File: config.mk
export PLATFORM = asap7
export DESIGN_NAME = regfiletmp_ctrl
export DESIGN_NICKNAME = d
export VERILOG_FILES = /design/src/rtl/regfiletmp_ctrl.sv
export SDC_FILE = /design/constraint.sdc
export NUM_CORES = 1
export LEC_CHECK = 0
export ABC_CLOCK_PERIOD_IN_PS = 1330
export BUFFER_PORTS_ARGS = -buffer_cell BUFx2_ASAP7_75t_R
export CAP_MARGIN = 15
export CORE_ASPECT_RATIO = 2
export CORE_UTILIZATION = 35
export CORNER = WC
export CTS_BUF_LIST = BUFx8_ASAP7_75t_R
export CTS_CLUSTER_DIAMETER = 10
export DETAILED_ROUTE_END_ITERATION = 10
export SLEW_MARGIN = 20
export SYNTH_ARGS = -nofsm -noshare
export SYNTH_HDL_FRONTEND = slang
export SYNTH_SLANG_ARGS = --single-unit
File: constraint.sdc
# times in ps, capacitances in fF
create_clock -name clock -period 1330 [get_ports clock]
set_clock_uncertainty 10 [all_clocks]
set_input_delay 199.5 -clock clock [delete_from_list [all_inputs] [get_ports clock]]
set_output_delay 199.5 -clock clock [all_outputs]
set_load 0.5 [all_outputs]
File: src/rtl/regfiletmp_ctrl.sv
// regfiletmp_ctrl
// In-order allocation / commit sequencer for the 32-entry speculative
// temporary register file. The file is run as a circular buffer: dispatch
// takes the tail tag, CDB completions become read-modify-write updates of
// the addressed entry, and completed entries retire from the head in order.
//
// Ports
//   clock, reset        rising-edge clock, asynchronous active-low reset
//   flush               discard every live entry (highest priority)
//   disp_*              dispatch request/payload, disp_ready/disp_tag back
//   cdb_*               completion broadcast (tag + result bit)
//   New_entry, Update_entry, Waddr, Data_In
//                       the file's single write port (registered strobes)
//   Rd_Addr1/Data_out1  head read port used for commit
//   Rd_Addr2/Data_out2  CDB read port used for the update read
//   commit_*            one-cycle retire pulse and retired fields
//   count, full, empty  occupancy
// Entry layout: rd[41:37] pc[36:5] type[4:3] spec_data[2] spec_valid[1] valid[0]
module regfiletmp_ctrl #(
  parameter int DEPTH = 32,
  parameter int AW    = 5
) (
  input  logic          clock,
  input  logic          reset,
  input  logic          flush,
  input  logic          disp_req,
  input  logic [4:0]    disp_rd,
  input  logic [31:0]   disp_pc,
  input  logic [1:0]    disp_type,
  output logic          disp_ready,
  output logic [AW-1:0] disp_tag,
  input  logic          cdb_valid,
  input  logic [AW-1:0] cdb_tag,
  input  logic          cdb_spec_data,
  output logic          New_entry,
  output logic          Update_entry,
  output logic [AW-1:0] Waddr,
  output logic [41:0]   Data_In,
  output logic [AW-1:0] Rd_Addr1,
  input  logic [41:0]   Data_out1,
  output logic [AW-1:0] Rd_Addr2,
  input  logic [41:0]   Data_out2,
  output logic          commit_valid,
  output logic [4:0]    commit_rd,
  output logic [31:0]   commit_pc,
  output logic          commit_data,
  output logic [AW:0]   count,
  output logic          full,
  output logic          empty
);

  localparam logic [AW:0] FULL_COUNT = (AW+1)'(DEPTH);

  logic [AW-1:0]    head_reg, tail_reg;
  logic [AW:0]      count_reg, count_next;
  logic [DEPTH-1:0] busy_reg, busy_next;
  logic [DEPTH-1:0] done_reg, done_next;
  logic [DEPTH-1:0] spec_reg, spec_next;
  logic [DEPTH-1:0] alloc_hit, retire_hit, cdb_hit;

  logic        disp_accept;
  logic        cdb_accept;
  logic        commit_fire;
  logic [38:0] upd_base;

  // Status bits of the file entries are never consumed here; the busy/done
  // vectors are the authoritative liveness state.
  logic unused_status;
  assign unused_status = ^{Data_out1[2:0], Data_out2[2:0]};

  assign full  = (count_reg == FULL_COUNT);
  assign empty = (count_reg == '0);
  assign count = count_reg;

  assign Rd_Addr1 = head_reg;
  assign Rd_Addr2 = cdb_tag;
  assign disp_tag = tail_reg;

  // The CDB owns the write port whenever it is asserting, so dispatch backs off.
  assign disp_ready  = !full && !cdb_valid && !flush;
  assign disp_accept = disp_req && disp_ready;
  assign cdb_accept  = cdb_valid && busy_reg[cdb_tag] && !done_reg[cdb_tag] && !flush;
  // done[head] is the registered flag, so a CDB to the head this cycle can
  // only retire it next cycle.
  assign commit_fire = !empty && done_reg[head_reg] && !flush;

  // A CDB one cycle after dispatch reads the entry while its New_entry write
  // is still on the port; take the upper fields from the pending write then.
  always_comb begin
    upd_base = Data_out2[41:3];
    if (New_entry && (Waddr == cdb_tag)) begin
      upd_base = Data_In[41:3];
    end
  end

  generate
    for (genvar gi = 0; gi < DEPTH; gi++) begin : g_entry
      assign alloc_hit[gi]  = disp_accept && (tail_reg == AW'(gi));
      assign retire_hit[gi] = commit_fire && (head_reg == AW'(gi));
      assign cdb_hit[gi]    = cdb_accept  && (cdb_tag  == AW'(gi));
      assign spec_next[gi]  = cdb_hit[gi] ? cdb_spec_data : spec_reg[gi];
    end
  endgenerate

  // Allocation, completion and retirement never target the same entry in one
  // cycle (tail==head only when empty or full), so simple set/clear suffices.
  always_comb begin
    busy_next = (busy_reg | alloc_hit) & ~retire_hit;
    done_next = (done_reg | cdb_hit) & ~alloc_hit & ~retire_hit;
    if (flush) begin
      busy_next = '0;
      done_next = '0;
    end
  end

  always_comb begin
    count_next = count_reg;
    if (flush) begin
      count_next = '0;
    end else if (disp_accept && !commit_fire) begin
      count_next = count_reg + 1'b1;
    end else if (commit_fire && !disp_accept) begin
      count_next = count_reg - 1'b1;
    end
  end

  always_ff @(posedge clock or negedge reset) begin
    if (!reset) begin
      head_reg     <= '0;
      tail_reg     <= '0;
      count_reg    <= '0;
      busy_reg     <= '0;
      done_reg     <= '0;
      spec_reg     <= '0;
      New_entry    <= 1'b0;
      Update_entry <= 1'b0;
      commit_valid <= 1'b0;
      Waddr        <= '0;
      Data_In      <= '0;
      commit_rd    <= '0;
      commit_pc    <= '0;
      commit_data  <= 1'b0;
    end else begin
      count_reg <= count_next;
      busy_reg  <= busy_next;
      done_reg  <= done_next;
      spec_reg  <= spec_next;

      if (flush) begin
        head_reg <= '0;
        tail_reg <= '0;
      end else begin
        if (commit_fire) head_reg <= head_reg + 1'b1;
        if (disp_accept) tail_reg <= tail_reg + 1'b1;
      end

      // Accept terms already exclude flush, so strobes drop after a flush.
      New_entry    <= disp_accept;
      Update_entry <= cdb_accept;
      commit_valid <= commit_fire;

      if (cdb_accept) begin
        Waddr   <= cdb_tag;
        Data_In <= {upd_base, cdb_spec_data, 1'b1, 1'b1};
      end else if (disp_accept) begin
        Waddr   <= tail_reg;
        Data_In <= {disp_rd, disp_pc, disp_type, 1'b0, 1'b0, 1'b1};
      end

      if (commit_fire) begin
        commit_rd   <= Data_out1[41:37];
        commit_pc   <= Data_out1[36:5];
        commit_data <= spec_reg[head_reg];
      end
    end
  end

endmodule

==> results.md, run 1 <==
* Leakage dissipation at 2040 nW
* Least-Margin Pin Slew at around 240 ps
* H-tree levels at 4
* Simple logic cell fraction of the synthesized area at a little under a fifth
* Register area at 75.8 um^2
* CTS Root Cell: BUFx8
* Number of DRC markers in iteration 0 at 410
* Row cnt at 117
* Worst slew margin at about a quarter
* Ys Warns at 1
* Crit path required time at 1382 ps
* Critical path's largest stage delay at 133 ps
* Vias at 13800
* Worst min path class: reg2reg
* Syn_area_per_cell at 0.136 um^2
* Crit-path max FO at 35
* Global Route Usage Sum at 9.75%
* Die footprint at 605 um^2
* Max reg flops at 42
* RSZ-0062 raised after global routing: no
* Largest family of logic cells by synthesized area: compound AO/OA/AOI/OAI gates
* Hold Fails Final Rpt at 0
* Synth Instances at 1305
* WL M3 at about 2.7 mm
* Max_cap viols at 0
* Worst path cell trace: BUFx2 > INVx1 > OA211x2 > OA21x2 > OR4x1 > OAI22x1 > NAND2x1 > INVx3 > BUFx2 > OAI21x1 > AOI21x1
* Buffers on Ports at 237
* Status: complete, no violations
* Hold WS at 73.7 ps
* Layout cell share with drive strength beyond 1 at 30.9%
* Hold_buf cts at 0
* Sink Count at 200
* GR Overflow Total at 0
* Global-route wire length before repair at 7.34 mm
* Post_cts resized at 0
* Num CTS Buffers at 17
* Slowest cell on crit path: INVx1
* Detailed Route WL at approximately 5.0 mm
* Layout fillers at 2546
* Final period util at a little under three quarters
* ANT cells at 0
* Seq cells post-synth at 200
* Compound-Gate Fraction of Synth Area at 27.3%
* IO Pins at 246
* Fmax at 1050 MHz
* Final GP Congestion at approximately 0.57
* Peak supply drop at 0.818 mV
* Power Dens Cells at 1680 nW/um^2
* Die X-Extent at 17.9 um
* CTS Buffer Depth at 2
* Critical setup path kind: in2reg
* Final min period at 954 ps
* DR WL/cell at 2.59 um
* Post-synthesis xor/xnor area fraction at less than 1%
* Startpoint types: input port
* Hold path start: Data_In[0]
* Number of post-CTS setup repair buffers at 0
* Most frequent cells in the layout: 249 x BUFx2, 200 x DFFASRHQNx1, 200 x TIEHIx1, 194 x INVx1, 88 x AO21x1
* Synthesized area at 177 um^2
* Largest net degree at the start of global routing at 83
* Final setup vio count at 0
* Syn-to-layout area delta at 18.6%
* Core Footprint at 502 um^2
* Adder-cell share of the synthesized area at 0.115%
* Slew Viols, Final at 0
* Multi-input logic area at 83.6 um^2
* Commonest non-fill, non-tap cell in the layout: BUFx2
* Seq/Total Area, Yosys at a little over two fifths
* Post-DRT Antenna Nets at 0
* CP startpoint: cdb_tag[0]
* Clk pin slew, worst setup/hold paths at 29 ps
* Via density at 7.16
* Starting Density at 35.3%
* DPL Wire Length at 3.80 mm
* Die Y at around 34 um
* Arrival time at the worst endpoint at around 1000 ps
* Crit. End Element: flip-flop
* Sum of negative setup slack at 0 ps
* Routed M2 length at 1.58 mm
* CP dominant cell by count: BUFx2
* DRT Pass-1 Iters at 4
* M4 wire length at 477 um
* Worst skew pair latency at 98 ps
* Vias in the first global route at 12600
* CTS tree: built
* Top reg by flops: Data_In
* Critical register-to-register path startpoint: Rd_Addr1[1]
* Post-synthesis cell type count at 41
* DRC violations left at 0
* Fin nets at 1810
report_power, final:
part	total [mW]	switching [mW]	leakage, nW	internal, mW
sequential	0.146	0.0134	443	0.133
clock	0.0965	0.0525	84.6	0.0439
combinational	0.109	0.0505	1510	0.0573
total	0.352	0.116	2040	0.234
area by class of cell:
class / count / area share, %
inverter: 195 / 4.09
sequential: 200 / 36.1
clock buffer: 20 / 1.67
multi-input combinational: 793 / 39.8
timing repair buffer: 268 / 10.2
tap: 234 / 3.25
clock inverter: 12 / 0.722
tie: 200 / 4.16
path summary, 6_finish.rpt:
kind	slack [ps]	endpoint	cells past startpoint
worst max-delay path	376	Data_In[30]	11
worst min-delay path	74	Data_In[0]	1
worst max register to register	496	count[4]	12
worst min register to register	74	Data_In[0]	1
max in group asynchronous	878	Data_In[13]	5
min in group asynchronous	99	commit_valid	1
kinds of logic after synthesis:
family | after synthesis
xor+xnor | 9
fa+ha+maj | 1
compound gates | 421
other cells | 1
flops | 200
simple gates | 362
buf+inv | 311
worst max-delay path: cells and delay by family:
family / cells / cell delay (ps)
AOI/OAI and AO/OA: 5 / 265
and+or+nand+nor: 2 / 109
buffers and inverters: 4 / 404
synthesized netlist by cell type (all sizes together):
| cell type | count | area share [%] |
|---|---|---|
| OAI22 | 1 | 0.082 |
| AND4 | 21 | 1.2 |
| NOR3 | 5 | 0.45 |
| AND5 | 2 | 0.23 |
| AOI21 | 86 | 5.7 |
| DFFASRHQN | 200 | 43 |
| OA211 | 72 | 4.7 |
| OA22 | 1 | 0.082 |
| BUF | 116 | 5.2 |
| TIEHI | 1 | 0.025 |
| OA21 | 72 | 4.1 |
| AOI221 | 17 | 2.0 |
| XOR2 | 2 | 0.18 |
| AOI22 | 1 | 0.082 |
| AO221 | 21 | 1.7 |
| AND3 | 37 | 1.8 |
| XNOR2 | 7 | 0.63 |
| OA221 | 1 | 0.13 |
| AO32 | 3 | 0.20 |
| OR3 | 53 | 2.6 |
| NAND2 | 87 | 4.4 |
| FA | 1 | 0.12 |
| INV | 195 | 4.8 |
| OA33 | 4 | 0.33 |
| AO211 | 1 | 0.13 |
| NAND3 | 1 | 0.091 |
| OR4 | 23 | 1.3 |
| AO21 | 88 | 4.3 |
| OR2 | 8 | 0.40 |
| NOR2 | 59 | 2.9 |
| OA222 | 1 | 0.099 |
| OAI21 | 48 | 3.2 |
| OR5 | 17 | 1.1 |
| AND2 | 49 | 2.4 |
| AOI211 | 4 | 0.40 |
routing by layer:
metal / part of all wire (%) / track usage [%]
M7: 0 / 0
M6: 0 / 0
M5: 4.5 / 3.55
M4: 9.6 / 3.35
M3: 54 / 21.9
M2: 32 / 18.4
metrics by stage:
stage	power (mW)	cell area, um^2	instances	utilization (%)	setup WS (ps)
2_1_floorplan	0.220	186	1504	-	594
3_3_place_gp	0.256	203	1880	40.4	292
3_5_place_dp	0.256	203	1880	40.4	287
4_1_cts	0.353	208	1912	41.4	391
5_1_grt	0.366	210	1922	41.9	368
6_report	0.352	210	1922	41.9	376
(Power assumes the default switching activity.)
==> inputs of run 2 (changes only) <==
--- a/config.mk
+++ b/config.mk
@@ -5,7 +5,7 @@
 export SDC_FILE = /design/constraint.sdc
 export NUM_CORES = 1
 export LEC_CHECK = 0
-export ABC_CLOCK_PERIOD_IN_PS = 1330
+export ABC_CLOCK_PERIOD_IN_PS = 860
 export BUFFER_PORTS_ARGS = -buffer_cell BUFx2_ASAP7_75t_R
 export CAP_MARGIN = 15
 export CORE_ASPECT_RATIO = 2
==> constraint.sdc (replaced) <==
# times in ps, capacitances in fF
create_clock -name clock -period 860 [get_ports clock]
set_clock_uncertainty 10 [all_clocks]
set_input_delay 129 -clock clock [delete_from_list [all_inputs] [get_ports clock]]
set_output_delay 129 -clock clock [all_outputs]
set_load 0.5 [all_outputs]
==> results.md, run 2 (same netlist as run 1, synthesis figures left out) <==
* Status: complete, no violations (unchanged)
* Top reg by flops: Data_In (unchanged)
* Most frequent cells in the layout: 258 x BUFx2, 200 x DFFASRHQNx1, 200 x TIEHIx1, 192 x INVx1, 88 x AO21x1 (was 249 x BUFx2, 200 x DFFASRHQNx1, 200 x TIEHIx1, 194 x INVx1, 88 x AO21x1)
* Fin worst setup slack at 71.0 ps (was 376 ps)
* Vias in the first global route at 12500 (was 12600)
* Number of DRC markers in iteration 0 at 362 (was 410)
* Psw at 184 uW (was 116 uW)
* R2r setup slk at 71 ps (was 496 ps)
* Sequential fraction of design power at 41.2% (was 41.6%)
* Hold WS at 41.4 ps (was 73.7 ps)
* Post_cts resized at 0 (unchanged)
* Power Dens Cells at 2600 nW/um^2 (was 1680 nW/um^2)
* Leakage dissipation at 2030 nW (was 2040 nW)
* Final min period at 789 ps
* Row cnt at 117 (unchanged)
* Slew Viols, Final at 0 (unchanged)
* Combinational share of power at 30.5% (was 31.0%)
* Sw frac at 33.6% (was 33.1%)
* Max_cap viols at 0 (unchanged)
* Largest net degree at the start of global routing at 84 (was 83)
* Arrival time at the worst endpoint at 867 ps (was 1006 ps)
* Final period util at 91.7%
* DRT Pass-1 Iters at 4 (unchanged)
* CTS tree: built (unchanged)
* Least-Margin Pin Slew at 213 ps (was 243 ps)
* Crit path required time at 938 ps (was 1382 ps)
* Final Cell Area at 210 um^2 (about the same)
* Via density at 7.02 (was 7.16)
* Die footprint at 605 um^2 (unchanged)
* Die Y at 33.8 um (unchanged)
* Final std cells w/o fill at 1930 (was 1922)
* Sink Count at 200 (unchanged)
* Commonest non-fill, non-tap cell in the layout: BUFx2 (unchanged)
* CTS Root Cell: BUFx8 (unchanged)
* Worst skew pair latency at 100 ps (was 98 ps)
* Starting Density at 35.3% (unchanged)
* Crit-path max FO at 68 (was 35)
* Global Route Usage Sum at 9.81% (was 9.75%)
* Final GP Congestion at 0.596 (was 0.570)
* DRC violations left at 0 (unchanged)
* IO Pins at 246 (unchanged)
* Hold_buf cts at 0 (unchanged)
* Core Footprint at 502 um^2 (unchanged)
* RSZ-0062 raised after global routing: no (unchanged)
* Sum of negative setup slack at 0 ps (unchanged)
* Vias at 13500 (was 13800)
* Startpoint types: flip-flop (was input port)
* Clk pin slew, worst setup/hold paths at 30 ps (was 29 ps)
* Final setup vio count at 0 (unchanged)
* Detailed Route WL at 4.96 mm (was 4.98 mm)
* GR Util M2 at 18.5% (was 18.4%)
* ANT cells at 0 (unchanged)
* Most Crowded Layer GR: M3 (unchanged)
* Fin nets at 1818 (was 1810)
* CTS Buffer Depth at 2 (unchanged)
* DR WL/cell at 2.57 um (was 2.59 um)
* Post-DRT Antenna Nets at 0 (unchanged)
* M4 Usage GRT at 3.28% (was 3.35%)
* Num CTS Buffers at 17 (unchanged)
* Hold Fails Final Rpt at 0 (unchanged)
* Layout fillers at 2611 (was 2546)
* Setup slack at placement at 24.6 ps (was 287 ps)
* Worst min path class: in2async (was reg2reg)
* DP Area at 204 um^2 (was 203 um^2)
* Dpl cells at 1896 (was 1880)
* Int Pwr at 361 uW (was 234 uW)
* H-tree levels at 4 (unchanged)
* GR Overflow Total at 0 (unchanged)
* Peak supply drop at 1.18 mV (was 0.818 mV)
* Fmax at 1270 MHz
* Syn-to-layout area delta at 18.8% (was 18.6%)
* M3 GRT Util at 21.8% (was 21.9%)
* Die X-Extent at 17.9 um (unchanged)
* Buffers on Ports at 237 (unchanged)
* Max reg flops at 42 (unchanged)
* Global-route wire length before repair at 7.35 mm (was 7.34 mm)
* Worst slew margin at 33.4% (was 23.9%)
* Clock network power share at 28.3% (was 27.4%)
* DPL Wire Length at 3.83 mm (was 3.80 mm)
* Critical setup path kind: reg2reg (was in2reg)
* Number of post-CTS setup repair buffers at 0 (unchanged)
* Crit. End Element: flip-flop (unchanged)
* Layout cell share with drive strength beyond 1 at 31.4% (was 30.9%)
[run 2: changes by cell type in the layout (fill, tap and decap cells not counted), moves of 2 or more]
cell,change
BUFx2,+9
INVx4,-2
BUFx12f,-4
BUFx5,+2
CKINVDCx5p33,+2
BUFx16f,-2
BUFx6f,+5
INVx1,-2
INVx6,+2
[run 2: final timing paths]
path | start | to | depth (start not counted)
worst max register to register | Rd_Addr1[1] | commit_pc[31] | 10
min in group clock | disp_rd[2] | Data_In[39] | 3
worst max-delay path | Rd_Addr1[1] | commit_pc[31] | 10
worst min register to register | Data_In[0] | Data_In[0] | 1
worst min-delay path | reset | Rd_Addr1[4] | 1
max in group asynchronous | reset | done_reg[7] | 2
[run 2: metal layers]
| metal | wire (um) | vias to the layer above | part of all wire, % |
|---|---|---|---|
| M7 | 0 | - | 0 |
| M6 | 0 | 0 | 0 |
| M5 | 261 | 0 | 5.3 |
| M4 | 491 | 90 | 9.9 |
| M3 | 2660 | 833 | 54 |
| M2 | 1550 | 7609 | 31 |
| M1 | - | 5009 | - |
[run 2: critical path: stages, from the launching register on]
cell and delay [ps]:
DFFASRHQNx1 109, BUFx6f 56, AND2x2 64, AO21x1 39, OA221x2 57, AND4x1 36, NOR3x1 33, BUFx3 92
BUFx5 126, NOR2x1 43, AO21x1 42
[run 2: per-stage QoR]
stage	power, mW	util (%)
after floorplan	0.339	-
after global placement	0.396	40.7
after detailed placement	0.397	40.7
after CTS	0.551	41.9
after global routing	0.569	41.9
final	0.548	41.9
[run 2: final cells by class]
cell class	count	area, um^2	area share (%)
Clock inverter	12	2.16	1.03
Tie cell	200	8.75	4.16
Clock buffer	20	3.50	1.66
Multi-Input combinational cell	793	83.6	39.7
Timing Repair Buffer	276	21.1	10.1
Sequential cell	200	75.8	36.0
Inverter	195	8.59	4.08
Tap cell	234	6.82	3.24
[run 2: power by group through the flow]
stage	Sequential [mW]	Combinational (mW)	Clock, mW
6_report	0.226	0.167	0.155
5_1_grt	0.228	0.177	0.163
4_1_cts	0.226	0.168	0.157
3_5_place_dp	0.230	0.167	0
3_3_place_gp	0.229	0.166	0
2_1_floorplan	0.227	0.113	0
==> inputs of run 3 (changes only) <==
--- a/config.mk
+++ b/config.mk
@@ -8,12 +8,15 @@
 export ABC_CLOCK_PERIOD_IN_PS = 860
 export BUFFER_PORTS_ARGS = -buffer_cell BUFx2_ASAP7_75t_R
 export CAP_MARGIN = 15
+export CELL_PAD_IN_SITES_DETAIL_PLACEMENT = 2
+export CELL_PAD_IN_SITES_GLOBAL_PLACEMENT = 2
 export CORE_ASPECT_RATIO = 2
-export CORE_UTILIZATION = 35
+export CORE_UTILIZATION = 34
 export CORNER = WC
 export CTS_BUF_LIST = BUFx8_ASAP7_75t_R
 export CTS_CLUSTER_DIAMETER = 10
 export DETAILED_ROUTE_END_ITERATION = 10
+export PLACE_DENSITY_LB_ADDON = 0.1
 export SLEW_MARGIN = 20
 export SYNTH_ARGS = -nofsm -noshare
 export SYNTH_HDL_FRONTEND = slang
==> results.md, run 3 (same netlist as run 1, synthesis figures left out) <==
* Status: complete, no violations (unchanged)
* Buffers on Ports at 237 (unchanged)
* DRT Pass-1 Iters at 4 (unchanged)
* Die X-Extent at 18.1 um (was 17.9 um)
* RSZ-0062 raised after global routing: no (unchanged)
* Hold WS at 25.3 ps (was 41.4 ps)
* Max_cap viols at 0 (unchanged)
* Crit. End Element: flip-flop (unchanged)
* Number of post-CTS setup repair buffers at 0 (unchanged)
* Via density at 7.23 (was 7.02)
* Critical path's largest stage delay at 160 ps (was 126 ps)
* Starting Density at 34.3% (was 35.3%)
* WL M3 at 3.29 mm (was 2.66 mm)
* Sink Count at 200 (unchanged)
* Top reg by flops: Data_In (unchanged)
* Leakage dissipation at 2050 nW (was 2030 nW)
* Slew Viols, Final at 0 (unchanged)
* Layout fillers at 3303 (was 2611)
* Final setup vio count at 0 (unchanged)
* Worst min path class: in2async (unchanged)
* Slowest cell on crit path: DFFASRHQNx1 (was BUFx5)
* Vias in the first global route at 13600 (was 12500)
* Die footprint at 622 um^2 (was 605 um^2)
* DR WL/cell at 2.98 um (was 2.57 um)
* Top delay family on crit path: buffers and inverters (unchanged)
* Startpoint types: flip-flop (unchanged)
* Post-DRT Antenna Nets at 0 (unchanged)
* IO Pins at 246 (unchanged)
* Syn-to-layout area delta at 19.3% (was 18.8%)
* DRC violations left at 0 (unchanged)
* Core Footprint at 517 um^2 (was 502 um^2)
* M4 wire length at 397 um (was 491 um)
* GR Overflow Total at 0 (unchanged)
* Bufs and invs on worst path at 3 (unchanged)
* DPL Wire Length at 4.49 mm (was 3.83 mm)
* H-tree levels at 4 (unchanged)
* Final period util at 95.7% (was 91.7%)
* Fmax at 1210 MHz (was 1270 MHz)
* Vias at 14100 (was 13500)
* Die Y at 34.3 um (was 33.8 um)
* Num CTS Buffers at 17 (unchanged)
* Multi-input logic area at 83.6 um^2 (unchanged)
* Least-Margin Pin Slew at 225 ps (was 213 ps)
* Worst slew margin at 29.6% (was 33.4%)
* Layout cell share with drive strength beyond 1 at 31.9% (was 31.4%)
* CTS tree: built (unchanged)
* Crit path required time at 939 ps (was 938 ps)
* Peak supply drop at 1.38 mV (was 1.18 mV)
* Fin nets at 1832 (was 1818)
* Most frequent cells in the layout: 268 x BUFx2, 200 x DFFASRHQNx1, 200 x TIEHIx1, 192 x INVx1, 88 x AO21x1 (was 258 x BUFx2, 200 x DFFASRHQNx1, 200 x TIEHIx1, 192 x INVx1, 88 x AO21x1)
* Critical setup path kind: reg2reg (unchanged)
* CTS Buffer Depth at 2 (unchanged)
* Global-route wire length before repair at 8.43 mm (was 7.35 mm)
* Register area at 75.8 um^2 (unchanged)
* Clk pin slew, worst setup/hold paths at 31 ps (was 30 ps)
* Hold_buf cts at 0 (unchanged)
* Worst skew pair latency at 101 ps (was 100 ps)
* Max reg flops at 42 (unchanged)
* Sum of negative setup slack at 0 ps (unchanged)
* CTS Root Cell: BUFx8 (unchanged)
* Number of DRC markers in iteration 0 at 263 (was 362)
* CP dominant cell by count: AO21x1 (unchanged)
* Final GP Congestion at 0.587 (was 0.596)
* Final min period at 823 ps (was 789 ps)
* Commonest non-fill, non-tap cell in the layout: BUFx2 (unchanged)
* Detailed Route WL at 5.81 mm (was 4.96 mm)
* Arrival time at the worst endpoint at 903 ps (was 867 ps)
* Power Dens Cells at 2570 nW/um^2 (was 2600 nW/um^2)
* Routed M2 length at 1.92 mm (was 1.55 mm)
* Post_cts resized at 0 (unchanged)
* Crit-path max FO at 64 (was 68)
* Hold Fails Final Rpt at 0 (unchanged)
* Largest net degree at the start of global routing at 68 (was 84)
* Global Route Usage Sum at 11.1% (was 9.81%)
* Worst path cell trace: INVx1 > AO21x1 > OA221x2 > AND4x1 > NOR3x1 > BUFx3 > BUFx5 > NOR2x1 > AO21x1 (was BUFx6f > AND2x2 > AO21x1 > OA221x2 > AND4x1 > NOR3x1 > BUFx3 > BUFx5 > NOR2x1 > AO21x1)
* ANT cells at 0 (unchanged)
* Row cnt at 119 (was 117)
## run 3: stage by stage
| step | setup slack, ps | utilization [%] | instance area (um^2) | std cells | power (mW) |
|---|---|---|---|---|---|
| 6_report | 36.9 | 40.9 | 211 | 1948 | 0.543 |
| 5_1_grt | 22.0 | 40.9 | 211 | 1948 | 0.566 |
| 4_1_cts | 51.5 | 40.7 | 211 | 1945 | 0.548 |
| 3_5_place_dp | 34.7 | 39.7 | 205 | 1913 | 0.402 |
| 3_3_place_gp | 32.8 | 39.7 | 205 | 1913 | 0.399 |
| 2_1_floorplan | 124 | - | 186 | 1504 | 0.339 |
## run 3: path summary, 6_finish.rpt
| check | startpoint | end | slack, ps | cells past startpoint |
|---|---|---|---|---|
| min in group clock | Data_out1[20] | commit_pc[15] | 47 | 2 |
| min | reset | commit_pc[22] | 25 | 1 |
| max in group asynchronous | reset | spec_reg[7] | 582 | 3 |
| min reg2reg | Data_In[0] | Data_In[0] | 73 | 1 |
| max | Rd_Addr1[1] | commit_pc[20] | 37 | 9 |
| max reg2reg | Rd_Addr1[1] | commit_pc[20] | 37 | 9 |
## run 3: metal layers
layer  part of all wire (%)  GRT usage, %
M7                        0             0
M2                       33          21.3
M6                        0             0
M5                      3.6          3.33
M4                      6.8          2.35
M3                       57          26.4
## run 3: area by class of cell
class	count	area share [%]
Multi-Input combinational cell	793	39.5
Sequential cell	200	35.9
Timing Repair Buffer	290	10.6
Tie cell	200	4.14
Inverter	195	4.06
Tap cell	238	3.28
Clock buffer	17	1.41
Clock inverter	15	1.10
## run 3: report_power, final
| group | total [mW] | switching [mW] | internal, mW |
|---|---|---|---|
| Clock | 0.147 | 0.0858 | 0.0609 |
| Combinational | 0.171 | 0.0815 | 0.0879 |
| Sequential | 0.225 | 0.0202 | 0.205 |
| Total | 0.543 | 0.187 | 0.354 |
